==> src/rtl/mips_fetch_pkg.sv <==
// Shared constants and types for the instruction fetch stage.
package mips_fetch_pkg;

  localparam int INSTR_W  = 32;
  localparam int PC_W_DEF = 32;
  localparam logic [PC_W_DEF-1:0] DEFAULT_RESET_PC = 32'h0000_0000;

  typedef enum logic [1:0] {
    FETCH = 2'd0,
    FLUSH = 2'd1,
    HALT  = 2'd2
  } fetch_state_e;

  typedef struct packed {
    logic [PC_W_DEF-1:0] pc;
    logic [INSTR_W-1:0]  instr;
  } fetch_entry_t;

endpackage

==> src/rtl/fetch_queue.sv <==
// Two-entry synchronous FIFO with push/pop/clear, count and head outputs.
// Latency: a push is visible at head the cycle after; clear wins over push/pop.
// Backpressure: none internally; the caller must not push into a full queue without popping.
module fetch_queue
  import mips_fetch_pkg::*;
#(
  parameter int           W       = 64,
  parameter logic [W-1:0] RST_VAL = '0
) (
  input  logic         clock,
  input  logic         Reset,
  input  logic         push,
  input  logic [W-1:0] push_entry,
  input  logic         pop,
  input  logic         clear,
  output logic [1:0]   count,
  output logic [W-1:0] head
);

  logic [W-1:0] mem [2];
  logic         wr_ptr;
  logic         rd_ptr;
  logic         do_pop;

  assign do_pop = pop && (count != 2'd0);
  assign head   = mem[rd_ptr];

  always_ff @(posedge clock) begin
    if (Reset) begin
      mem[0] <= RST_VAL;
      mem[1] <= RST_VAL;
      wr_ptr <= 1'b0;
      rd_ptr <= 1'b0;
      count  <= 2'd0;
    end else if (clear) begin
      wr_ptr <= 1'b0;
      rd_ptr <= 1'b0;
      count  <= 2'd0;
    end else begin
      if (push) begin
        mem[wr_ptr] <= push_entry;
        wr_ptr      <= ~wr_ptr;
      end
      if (do_pop) begin
        rd_ptr <= ~rd_ptr;
      end
      count <= count + 2'(push) - 2'(do_pop);
    end
  end

  // The credit scheme upstream guarantees this never happens.
  always_ff @(posedge clock) begin
    if (!Reset) begin
      assert (!(push && !pop && !clear && (count == 2'd2)));
    end
  end

endmodule

==> src/rtl/fetch_unit.sv <==
// Fetch stage: owns fetch PC, issues word reads, queues responses, presents one instr/cycle.
// Latency: request accepted at N, response at N+1, instr_valid at N+2; FETCH_ALIGN_CHECK_EN adds misaligned-redirect fault/halt.
// Backpressure: stall holds the queue head; requests are credit-limited to 2 outstanding+queued.
module fetch_unit
  import mips_fetch_pkg::*;
#(
  parameter int                ADDR_W   = 32,
  parameter logic [ADDR_W-1:0] RESET_PC = ADDR_W'(DEFAULT_RESET_PC)
) (
  input  logic              clock,
  input  logic              Reset,
  output logic              imem_req_valid,
  input  logic              imem_req_ready,
  output logic [ADDR_W-1:0] imem_req_addr,
  input  logic              imem_rsp_valid,
  input  logic [31:0]       imem_rsp_data,
  input  logic              redirect_valid,
  input  logic [ADDR_W-1:0] redirect_pc,
  input  logic              stall,
  output logic              instr_valid,
  output logic [31:0]       instr,
  output logic [ADDR_W-1:0] instr_pc,
  output logic [ADDR_W-1:0] pc_plus4,
  output logic              fault
);

  typedef struct packed {
    logic [ADDR_W-1:0]  pc;
    logic [INSTR_W-1:0] instr;
  } entry_t;

  localparam int     EW        = ADDR_W + INSTR_W;
  localparam entry_t ENTRY_RST = '{pc: RESET_PC, instr: '0};

  fetch_state_e      state, state_nxt;
  logic [ADDR_W-1:0] fpc, fpc_nxt;
  logic [ADDR_W-1:0] redir_target;
  logic [ADDR_W-1:0] tag_head;
  logic [1:0]        drop_cnt, drop_nxt;
  logic [1:0]        tag_cnt, q_cnt;
  logic [2:0]        inflight, drop_calc;
  logic              req_fire, consume_fire, rsp_accept, rsp_counted;
  logic              redir_take, redir_bad, fault_q;
  entry_t            q_head, q_push_entry;

`ifdef FETCH_ALIGN_CHECK_EN
  assign redir_bad    = redirect_valid && (redirect_pc[1:0] != 2'b00);
  assign redir_target = redirect_pc;

  always_ff @(posedge clock) begin
    if (Reset) begin
      fault_q <= 1'b0;
    end else if (redir_take && redir_bad) begin
      fault_q <= 1'b1;
    end
  end
`else
  assign redir_bad    = 1'b0;
  assign redir_target = redirect_pc & ~ADDR_W'(3);
  assign fault_q      = 1'b0;
`endif

  assign fault = fault_q;

  assign redir_take   = redirect_valid && (state != HALT);
  assign consume_fire = instr_valid && !stall;
  // Slots already promised (in flight or queued) after this cycle's pop.
  assign inflight       = 3'(tag_cnt) + 3'(q_cnt) - 3'(consume_fire);
  assign imem_req_valid = !Reset && (state == FETCH) && (inflight < 3'd2);
  assign imem_req_addr  = fpc;
  assign req_fire       = imem_req_valid && imem_req_ready;

  // Responses to requests issued before the last reset are not ours to count.
  assign rsp_counted = imem_rsp_valid && ((tag_cnt != 2'd0) || (drop_cnt != 2'd0));
  assign drop_calc   = 3'(tag_cnt) + 3'(drop_cnt) + 3'(req_fire) - 3'(rsp_counted);
  assign rsp_accept  = imem_rsp_valid && (state == FETCH) && (tag_cnt != 2'd0) && !redirect_valid;

  assign q_push_entry = '{pc: tag_head, instr: imem_rsp_data};

  always_comb begin
    state_nxt = state;
    fpc_nxt   = fpc;
    drop_nxt  = drop_cnt;
    if (req_fire) begin
      fpc_nxt = fpc + ADDR_W'(4);
    end
    if (redir_take) begin
      fpc_nxt  = redir_target;
      drop_nxt = drop_calc[1:0];
      if (drop_calc != 3'd0) begin
        state_nxt = FLUSH;
      end else if (redir_bad || fault_q) begin
        state_nxt = HALT;
      end else begin
        state_nxt = FETCH;
      end
    end else if ((state == FLUSH) && imem_rsp_valid && (drop_cnt != 2'd0)) begin
      drop_nxt = drop_cnt - 2'd1;
      if (drop_cnt == 2'd1) begin
        state_nxt = fault_q ? HALT : FETCH;
      end
    end
  end

  always_ff @(posedge clock) begin
    if (Reset) begin
      state    <= FETCH;
      fpc      <= RESET_PC;
      drop_cnt <= 2'd0;
    end else begin
      state    <= state_nxt;
      fpc      <= fpc_nxt;
      drop_cnt <= drop_nxt;
    end
  end

  // Issue-order PC tags; a request fired during a redirect is already stale.
  fetch_queue #(
    .W       (ADDR_W),
    .RST_VAL (RESET_PC)
  ) u_tag_q (
    .clock      (clock),
    .Reset      (Reset),
    .push       (req_fire && !redirect_valid),
    .push_entry (fpc),
    .pop        (rsp_accept),
    .clear      (redirect_valid),
    .count      (tag_cnt),
    .head       (tag_head)
  );

  fetch_queue #(
    .W       (EW),
    .RST_VAL (ENTRY_RST)
  ) u_instr_q (
    .clock      (clock),
    .Reset      (Reset),
    .push       (rsp_accept),
    .push_entry (q_push_entry),
    .pop        (consume_fire),
    .clear      (redirect_valid),
    .count      (q_cnt),
    .head       (q_head)
  );

  assign instr_valid = (q_cnt != 2'd0);
  assign instr       = q_head.instr;
  assign instr_pc    = q_head.pc;
  assign pc_plus4    = q_head.pc + ADDR_W'(4);

endmodule
==> config.mk <==
export PLATFORM = ihp-sg13g2
export DESIGN_NAME = fetch_unit
export DESIGN_NICKNAME = d
export VERILOG_FILES = /design/src/rtl/mips_fetch_pkg.sv /design/src/rtl/fetch_queue.sv /design/src/rtl/fetch_unit.sv
export SDC_FILE = /design/constraint.sdc
export NUM_CORES = 1
export LEC_CHECK = 0
export BUFFER_PORTS_ARGS = -buffer_cell sg13g2_buf_2
export CAP_MARGIN = 40
export CORE_UTILIZATION = 44
export DETAILED_ROUTE_END_ITERATION = 10
export PLACE_DENSITY_LB_ADDON = 0.1
export SLEW_MARGIN = 25
export SYNTH_ARGS = -nofsm -noshare
export SYNTH_HDL_FRONTEND = slang
export SYNTH_SLANG_ARGS = --single-unit
==> constraint.sdc <==
create_clock -name clock -period 2.1 [get_ports clock]
set_input_delay 0.315 -clock clock [delete_from_list [all_inputs] [get_ports clock]]
set_output_delay 0.315 -clock clock [all_outputs]
set_load 0.03 [all_outputs]
==> reports/metrics.cfg, run 1 <==
[status]
outcome=finished with violations
violations=setup timing

[setup_path]
path_max_fanout=7
criticalPathCategory=reg -> out
crit_chain=buf_8 -> buf_8 -> mux2_2 -> nand4_1 -> nor4_2 -> buf_8 -> buf_8 -> nand4_1 -> xnor2_1 -> buf_2
crit_top_cell=buf_8
start_kind=register
worstPathArrival_ps=1790
cp_slowest_stage_delay_ps=200
slowest_stage=dfrbpq_2
crit_path_end_kind=output port
cp_data_required_time_ps=1780

[routing]
drtIter0Drc=377
metal2_length_mm=20.85
vias_per_cell=5.354
metal3_length_mm=21.11
firstDrtPassIters=4
wl_mm=42.55
route.metal4.wl_um=584
postRouteAntennaNets=0
vias=9717
wire_per_inst_um=23.44
drc=0

[timing]
worst_slew_pin_slew_ps=427.8
rsz0062_at_grt=yes
fin_tns_setup_ps=-6.720
setup_viol=1
period_share_pct=100.3
fmax_mhz=474.7
fin_ws_ps=-6.720
hold_violations=0
maxSlewHeadroom_pct=82.94
slew_violations=0
drv_fanout=0
period_minus_slack_ps=2107
final.setup_skew_ps=8.387

[placed_design]
dp_hpwl_mm=33.51
numPortBuffers=191
place_ws_ps=145.3
gp_congestion=0.5399

[global_routing]
grt_usage_pct=8.416
grt_max_degree=9
overflow=0
antenna_found_initial=0
grt_pass1_vias=10280
grt_pass1_wl_mm=65.53

[yosys]
syn_area_mm2=0.02135
ys_ff_latch=227
synth_top_cell_area_share_pct=52.09
synthCells=1296
synth_area_leaders=dfrbpq_1 (52%), nand2_1 (10%), mux2_1 (7.1%)
ys_warn_count=1
yosys.area.top_type=dfrbpq_1
synth_seq_area_share_pct=52.09
ys.flop_type=dfrbpq_1
syn_area_per_cell_um2=16.48
ys_types=35

[clocking]
clockBufferDepth=3
h-tree-depth=3
cts.clk_slew.worst_paths_ps=30
cts_tree=built
cts_sinks=227
cts_root_buffer=buf_8
cts_hold_buf=0
cts_inserted_buffers=38
clock_latency_ps=290

[floorplan]
io_pins=201
fp-row-count=57
die_x_um=255.3
dieHeight_um=255.3
core_area_mm2=0.04737
dieArea_mm2=0.06517
start_util_pct=45.08
nWellTaps=0

[power]
swShare_pct=15.83
clock_power_share_pct=37.8
p_int_uw=8674
ir_drop_mv=9.709
power.switching_uw=1632
p_comb_share_pct=4.0
powerDensity_mw_per_mm2=381.1
leakagePower_uw=1.409
power.share.sequential_pct=58.1

[layout]
nets=1883
drive_gt1_share_pct=15.59
n_fill_cell=2639
antenna-diode-count=0
fin_util_pct=57.10
syn2layout_area_growth_pct=26.67

[run]
drv_cap=0

[min_path]
hold_class=in -> reg

[cells by family (layout without fill, tap and decap cells)]
kind of cell	Yosys count	in the layout	synth area share (%)
muxes	88	88	7.521
other	2	234	0.06799
AOI/OAI and AO/OA	270	270	12.36
buffers and inverters	195	482	6.629
xor gates and xnor gates	58	58	3.943
and+or+nand+nor	456	456	17.39
DFF	227	227	52.09
[critical path: cells and delay by family, from the launching register on]
family	cells	cell delay, ps
muxes	1	160
DFF	1	200
xor gates and xnor gates	1	140
buffers and inverters	5	510
and+or+nand+nor	3	510
[Yosys cell counts, types with 2 or more instances]
library cell / number
buf_2: 27
xor2_1: 18
nor2_1: 26
mux2_1: 83
buf_8: 2
nand3_1: 23
nand3b_1: 2
and4_1: 9
a22oi_1: 65
mux2_2: 5
nand2b_1: 7
nor4_1: 3
nand2_1: 306
and2_1: 18
nand4_1: 28
buf_4: 2
inv_1: 74
a21oi_1: 37
or2_1: 4
nor2b_1: 4
a221oi_1: 5
nor3_1: 12
buf_1: 89
xnor2_1: 40
a21o_1: 13
and3_1: 10
dfrbpq_1: 227
o21ai_1: 150
[what timing repair did]
action,CTS,global route
setup buffers,8,8
endpoints found under the hold margin,0,0
endpoints found under the setup margin,22,28
pin swaps,6,12
gates resized for setup,10,12
[power groups by stage]
stage,clock (uW),sequential [uW],combinational (uW)
detailed placement,0,6040,411
finish,3900,5990,417
floorplan,0,6050,241
global placement,0,6040,408
global route,4110,6000,464
CTS,3950,5990,413
[final timing paths]
| path | depth (start not counted) | slack [ps] | start | end |
|---|---|---|---|---|
| setup / recovery | 10 | -7 | register | pc_plus4[31] |
| hold reg to reg | 2 | 290 | u_instr_q.mem[1][38]$_SDFFCE_PN0P_ | u_instr_q.mem[1][38]$_SDFFCE_PN0P_ |
| hold / removal | 3 | 190 | redirect_pc[23] | imem_req_addr[23]$_SDFFE_PP0P_ |
| setup reg to reg | 8 | 310 | u_instr_q.count[0]$_SDFF_PP0_ | imem_req_addr[17]$_SDFFE_PP0P_ |
[layer usage]
layer | part of all wire, % | track usage, % | vias to the layer above
Metal2 | 49 | 18.91 | 4290
Metal3 | 50 | 15.05 | 92
Metal4 | 1.4 | 0.006639 | 0
Metal1 | - | - | 5335
Metal5 | 0 | 0 | -
[sequential cells by signal, indices dropped and copies added, names as in the netlist, named ones only]
name / cells
u_instr_q.mem: 124
u_instr_q.count: 2
u_tag_q.mem: 60
state: 1
u_tag_q.rd_ptr: 1
u_tag_q.count: 2
u_instr_q.wr_ptr: 1
u_instr_q.rd_ptr: 1
u_tag_q.wr_ptr: 1
drop_cnt: 2
imem_req_addr: 30
[per-stage QoR]
stage	hold slack, ps	total power (uW)	cell area (um2)	cells
floorplan	271.0	6287	23040	1528
global placement	282.7	6449	25130	1758
detailed placement	287.9	6452	25130	1758
CTS	160.1	10360	26950	1808
global route	154.8	10580	27050	1815
finish	185.7	10310	27050	1815
[area by class of cell]
| class | count | area, um2 | area share [%] |
|---|---|---|---|
| tie cells | 234 | 1698 | 6.279 |
| multi-input cells | 872 | 8820 | 32.61 |
| clock buffers | 42 | 1709 | 6.320 |
| inverters | 74 | 402.8 | 1.489 |
| flip-flops and latches | 227 | 11120 | 41.12 |
| repair buffers | 366 | 3293 | 12.18 |
[placed cells by master, fill, tap and decap left out, types with 2 or more instances in the layout]
| cell | instances |
|---|---|
| nand2_1 | 306 |
| tiehi | 227 |
| dfrbpq_1 | 226 |
| buf_2 | 209 |
| o21ai_1 | 150 |
| buf_1 | 139 |
| mux2_1 | 82 |
| inv_1 | 74 |
| a22oi_1 | 65 |
| xnor2_1 | 40 |
| a21oi_1 | 36 |
| buf_16 | 33 |
| nand4_1 | 28 |
| nor2_1 | 26 |
| nand3_1 | 23 |
| buf_8 | 23 |
| and2_1 | 18 |
| xor2_1 | 18 |
| a21o_1 | 13 |
| nor3_1 | 11 |
| and3_1 | 9 |
| and4_1 | 9 |
| nand2b_1 | 7 |
| tielo | 7 |
| mux2_2 | 6 |
| a221oi_1 | 5 |
| or2_1 | 4 |
| buf_4 | 4 |
| nor2b_1 | 3 |
| nor4_1 | 3 |
| nor3_2 | 2 |
| nand3b_1 | 2 |
Power figures use the tool's default switching activity.
==> inputs of run 2 (changes only) <==
--- a/config.mk
+++ b/config.mk
@@ -5,10 +5,12 @@
 export SDC_FILE = /design/constraint.sdc
 export NUM_CORES = 1
 export LEC_CHECK = 0
+export ABC_AREA = 1
 export BUFFER_PORTS_ARGS = -buffer_cell sg13g2_buf_2
 export CAP_MARGIN = 40
 export CORE_UTILIZATION = 44
 export DETAILED_ROUTE_END_ITERATION = 10
+export HOLD_SLACK_MARGIN = 0.06
 export PLACE_DENSITY_LB_ADDON = 0.1
 export SLEW_MARGIN = 25
 export SYNTH_ARGS = -nofsm -noshare
==> run 2 against run 1 <==
Against the previous run:
- the flow still finishes with violations (setup timing)
- clock skew fell by 1.2 ps
- count of clock-buffer cells in the layout did not move
- routed wire length down 3.7%
- non-clock buffer count rose by 44
- global-route usage up 0.23 points
- power shrank 0.24%
- worst setup slack got worse by 700 ps
- design area shrank 0.78%
- synthesized area decreased by 4.6%
- largest power group unchanged
==> reports/metrics.cfg, run 2 <==
[status]
outcome=finished with violations
violations=setup timing

[run]
drv_cap=0

[layout]
drive_gt1_share_pct=16.02
layout.cells.non_filler=1904
register_area_mm2=0.01113
antenna-diode-count=0
nets=1972
layout_common_cells=nand2_1 (260), tiehi (227), dfrbpq_1 (223)
multi_input_comb_area_mm2=0.007767
largest_reg_flops=124
n_fill_cell=2519
syn2layout_area_growth_pct=31.68
final_common_cell=nand2_1
regMostFlops=u_instr_q.mem

[yosys]
ys_types=29
ys_ff_latch=227
ys_warn_count=1
yosysMostFrequentCell=nand2_1
synth_top_cell_area_share_pct=54.58
ys.flop_type=dfrbpq_1
synthCells=1296
synth_seq_area_share_pct=54.58
yosys.area.top_type=dfrbpq_1
synth_common_cells=nand2_1 (268), dfrbpq_1 (227), o21ai_1 (207)
syn_area_mm2=0.02038
synth_area_leaders=dfrbpq_1 (55%), nand2_1 (9.5%), o21ai_1 (9.2%)
syn_area_per_cell_um2=15.72

[routing]
postRouteAntennaNets=0
drtIter0Drc=327
drc=0
firstDrtPassIters=4
vias=9611
wl_mm=40.96
vias_per_cell=5.048
wire_per_inst_um=21.51

[timing]
fmax_mhz=356.2
period_minus_slack_ps=2807
worst_slew_pin_slew_ps=317.0
maxSlewHeadroom_pct=87.36
slew_violations=0
drv_fanout=0
period_share_pct=133.7
fin_ws_ps=-707.1
hold_violations=0
setup_viol=29
rsz0062_at_grt=yes
final.setup_skew_ps=7.211

[placed_design]
numPortBuffers=191
gp_congestion=0.5336
dp.cells=1843
place_ws_ps=-546.0
dp_hpwl_mm=32.71

[global_routing]
overflow=0
grt_pass1_vias=10340
grt_usage_pct=8.645
grt_max_degree=9
grt_pass1_wl_mm=64.97
antenna_found_initial=0

[setup_path]
criticalPathCategory=reg -> out
start_kind=register
cp_data_required_time_ps=1780
r2r_slack_ps=-130
r2r-start=imem_req_addr[2]$_SDFFE_PP0P_
crit_path_end_kind=output port
worstPathArrival_ps=2490
path_max_fanout=8

[clocking]
cts_sinks=227
clockBufferDepth=3
clock_latency_ps=290
cts.clk_slew.worst_paths_ps=20
cts_inserted_buffers=38
cts_hold_buf=0
cts_root_buffer=buf_8
cts_tree=built
h-tree-depth=3

[power]
swShare_pct=15.66
power.switching_uw=1611
powerDensity_mw_per_mm2=383.2
clock_power_share_pct=37.6
ir_drop_mv=7.838
p_int_uw=8671
power.share.sequential_pct=58.1
p_comb_share_pct=4.3
leakagePower_uw=1.297

[floorplan]
dieArea_mm2=0.06260
fp-row-count=56
core_area_mm2=0.04542
start_util_pct=44.87
nWellTaps=0
dieHeight_um=250.2
die_x_um=250.2
io_pins=201

[min_path]
hold_path_startpoint=imem_rsp_data[10]
hold_class=in -> reg

## run 2: cell types whose count changed in the layout (fill, tap and decap cells not counted), moves of 10 or more
cell,previous run,this run
inv_1,74,179
o21ai_1,150,207
buf_1,139,191
nand2_1,306,260
a22oi_1,65,28
nor2b_1,3,26
nor2_1,26,47
mux2_1,82,62
nand4_1,28,12
xor2_1,18,3
a21o_1,13,0
and2_1,18,8
nand2_2,0,10
## run 2: cells by family (layout without fill, tap and decap cells)
logic type / after synthesis / count (layout) / synth area share [%]
AND/OR/NAND/NOR: 426 / 426 / 16.58
AO/OA/AOI/OAI: 283 / 283 / 12.90
other: 2 / 234 / 0.07124
flip-flops: 227 / 227 / 54.58
multiplexers: 62 / 62 / 5.521
XOR/XNOR: 37 / 37 / 2.636
buffers and inverters: 259 / 635 / 7.720
## run 2: path summary, 6_finish.rpt
path,end,cells past startpoint
worst max-delay path,pc_plus4[28],15
worst min-delay path,u_instr_q.mem[1][10]$_SDFFCE_PN0P_,3
worst max register to register,imem_req_addr[31]$_SDFFE_PP0P_,17
worst min register to register,u_tag_q.mem[0][6]$_SDFFCE_PN0P_,2
## run 2: layout make-up
class                   instances  area share [%]
tie cells                     234           6.329
multi-input cells             808           28.95
flip-flops and latches        227           41.47
clock buffers                  42           6.370
inverters                     183           3.780
repair buffers                410           13.10
## run 2: layer usage
layer / track usage (%) / wire length, um / vias up
Metal1: - / - / 5337
Metal2: 20.21 / 21090 / 4177
Metal3: 14.72 / 19300 / 97
Metal4: 0.1457 / 565 / 0
Metal5: 0 / 0 / -
## run 2: power groups by stage
stage / Sequential (uW) / Combinational [uW] / Clock, uW
after floorplan: 6040 / 247 / 0
after global placement: 6010 / 430 / 0
after detailed placement: 6020 / 434 / 0
after CTS: 5970 / 437 / 3930
after global routing: 5970 / 498 / 4090
final: 5970 / 444 / 3870
## run 2: critical path: stages, from the launching register on
cell	delay (ps)
dfrbpq_2	210
o21ai_1	120
nand3_1	150
nor2_2	80
nand4_1	160
nor3_2	110
nand4_1	170
nor3_2	130
nand4_1	160
nor3_2	130
nand4_1	160
nor3_2	200
nand2_2	90
nor2_2	70
xnor2_1	110
buf_4	140
## run 2: repair_timing
| item | CTS | global route |
|---|---|---|
| resized for setup | 19 | 38 |
| pin swaps | 7 | 18 |
| setup buffers | 24 | 15 |
| endpoints found under the setup margin | 58 | 122 |
## run 2: stage by stage
| step | hold WS [ps] | instance area [um2] | utilization (%) | total power (uW) | setup TNS (ps) |
|---|---|---|---|---|---|
| CTS | 186.4 | 26670 | 58.72 | 10340 | -10430 |
| detailed placement | 280.3 | 24740 | 54.47 | 6451 | -7140 |
| global placement | 273.2 | 24740 | 54.47 | 6445 | -5925 |
| global route | 184.5 | 26830 | 59.08 | 10560 | -16500 |
| floorplan | 262.7 | 22100 | - | 6286 | -12300 |
| finish | 214.3 | 26830 | 59.08 | 10280 | -8199 |
==> inputs of run 3 (changes only) <==
--- a/config.mk
+++ b/config.mk
@@ -9,6 +9,7 @@
 export BUFFER_PORTS_ARGS = -buffer_cell sg13g2_buf_2
 export CAP_MARGIN = 40
 export CORE_UTILIZATION = 44
+export CTS_BUF_LIST = sg13g2_buf_8
 export DETAILED_ROUTE_END_ITERATION = 10
 export HOLD_SLACK_MARGIN = 0.06
 export PLACE_DENSITY_LB_ADDON = 0.1
==> run 3 against run 2 <==
Against the previous run:
- the run still ends with setup timing unresolved
- first-iteration DRC count rose by 2.1%
- die area unchanged
- non-clock buffer count rose by 2
- power shrank 13%
- sequential share of layout area is 1.1 points higher
- clock skew increased by 6.3 ps
- utilization fell by 1.6 points
- via count down 0.19%
- global-route usage hardly changed
- fmax grew 0.92%
- register-to-register slack barely moved
- hold slack gained 18 ps
- critical path type unchanged
- critical endpoint is now pc_plus4[30]
==> reports/metrics.cfg, run 3 (same netlist as run 2, synthesis figures left out) <==
[setup_path]
criticalPathCategory=reg -> out
path_max_fanout=8
start_kind=register
worstPathArrival_ps=2470
r2r_cells=16
r2r-start=imem_req_addr[2]$_SDFFE_PP0P_
cp_data_required_time_ps=1780
r2r_slack_ps=-130
r2r_end=imem_req_addr[29]$_SDFFE_PP0P_
crit_path_end_kind=output port

[clocking]
cts_tree=built
cts_sinks=227
cts_inserted_buffers=38
h-tree-depth=3
cts_root_buffer=buf_8
cts.clk_slew.worst_paths_ps=30
clock_latency_ps=280
clockBufferDepth=3

[min_path]
hold_class=in -> reg
hold_end=u_instr_q.mem[1][10]$_SDFFCE_PN0P_
hold_path_startpoint=imem_rsp_data[10]
holdPathStages=3

[timing]
slew_violations=0
hold_violations=0
worst_slew_pin_slew_ps=342.3
rsz0062_at_grt=yes
setup_viol=27
fmax_mhz=359.5
drv_fanout=0
fin_hold_ws_ps=231.9
final.setup_skew_ps=13.51
fin_ws_ps=-681.6
period_share_pct=132.5
period_minus_slack_ps=2782
maxSlewHeadroom_pct=86.35

[routing]
route.metal4.wl_um=486
postRouteAntennaNets=0
wire_per_inst_um=21.42
metal3_length_mm=19.29
vias_per_cell=5.033
drc=0
wl_mm=40.84
drtIter0Drc=334
metal2_length_mm=21.06
vias=9593
firstDrtPassIters=4

[floorplan]
io_pins=201
die_x_um=250.2
nWellTaps=0
start_util_pct=44.87
core_area_mm2=0.04542
fp-row-count=56
dieHeight_um=250.2
dieArea_mm2=0.06260

[power]
ir_drop_mv=7.256
powerDensity_mw_per_mm2=342.2
leakagePower_uw=1.313

[layout]
syn2layout_area_growth_pct=28.20
layout_common_cells=nand2_1 (260), tiehi (227), dfrbpq_1 (223)
design_area_mm2=0.02612
final_common_cell=nand2_1
largest_reg_flops=124
antenna-diode-count=0
drive_gt1_share_pct=16.11
regMostFlops=u_instr_q.mem
fin_util_pct=57.52
nets=1974

[placed_design]
placed_cell_area_mm2=0.02474
dp_hpwl_mm=32.71
gp_congestion=0.5336
numPortBuffers=191
place_ws_ps=-546.0

[global_routing]
overflow=0
grt_max_degree=9
antenna_found_initial=0
grt_usage_pct=8.602
grt_pass1_wl_mm=64.59
grt_pass1_vias=10300

[status]
violations=setup timing
outcome=finished with violations

[run]
drv_cap=0

==> run 3: report_power, final <==
part | internal, uW | total (uW) | switching [uW]
Combinational | 143 | 446 | 302
Sequential | 5930 | 5960 | 32.2
Clock | 1440 | 2540 | 1090
==> run 3: final cells by class <==
cell class | instances | area, um2
Inverter | 183 | 1014
Clock buffer | 41 | 967.1
Fill cell | 2605 | 19290
Clock inverter | 1 | 10.89
Sequential cell | 227 | 11130
Tie cell | 234 | 1698
Timing Repair Buffer | 412 | 3533
Multi-Input combinational cell | 808 | 7773
==> run 3: how the worst max path moves through the flow <==
stage | end | start | slack, ps
3_3_place_gp | pc_plus4[31] | register | -480
4_1_cts | pc_plus4[30] | register | -790
6_report | pc_plus4[30] | register | -680
3_5_place_dp | pc_plus4[28] | register | -550
2_1_floorplan | pc_plus4[29] | register | -920
5_1_grt | pc_plus4[30] | register | -1040
==> run 3: layer usage <==
layer,vias up,global-route usage (%),share of wire [%]
Metal4,0,0.02082,1.2
Metal5,-,0,0
Metal1,5333,-,-
Metal3,93,14.72,47
Metal2,4167,20.14,52
==> run 3: stage by stage <==
| stage | instances | TNS, ps | power (uW) |
|---|---|---|---|
| 4_1_cts | 1908 | -10190 | 8982 |
| 6_report | 1906 | -7902 | 8940 |
| 2_1_floorplan | 1528 | -12300 | 6286 |
| 5_1_grt | 1906 | -16380 | 9210 |
| 3_5_place_dp | 1843 | -7140 | 6451 |
| 3_3_place_gp | 1843 | -5925 | 6445 |
==> run 3: what timing repair did <==
action / in CTS / in global routing
hold endpoints to repair: 0 / 0
pin swaps: 7 / 20
gates resized for setup: 19 / 40
setup buffers: 24 / 17
setup endpoints to repair: 57 / 123
hold buffers: 0 / 0
==> run 3: worst max-delay path, stage by stage, from the launching register on <==
cell	delay (ps)
dfrbpq_2	210
o21ai_1	120
nand3_1	150
nor2_2	80
nand4_1	160
nor3_2	110
nand4_1	170
nor3_2	130
nand4_1	160
nor3_2	120
nand4_1	160
nor3_2	190
nand4_1	170
xnor2_1	120
buf_2	120
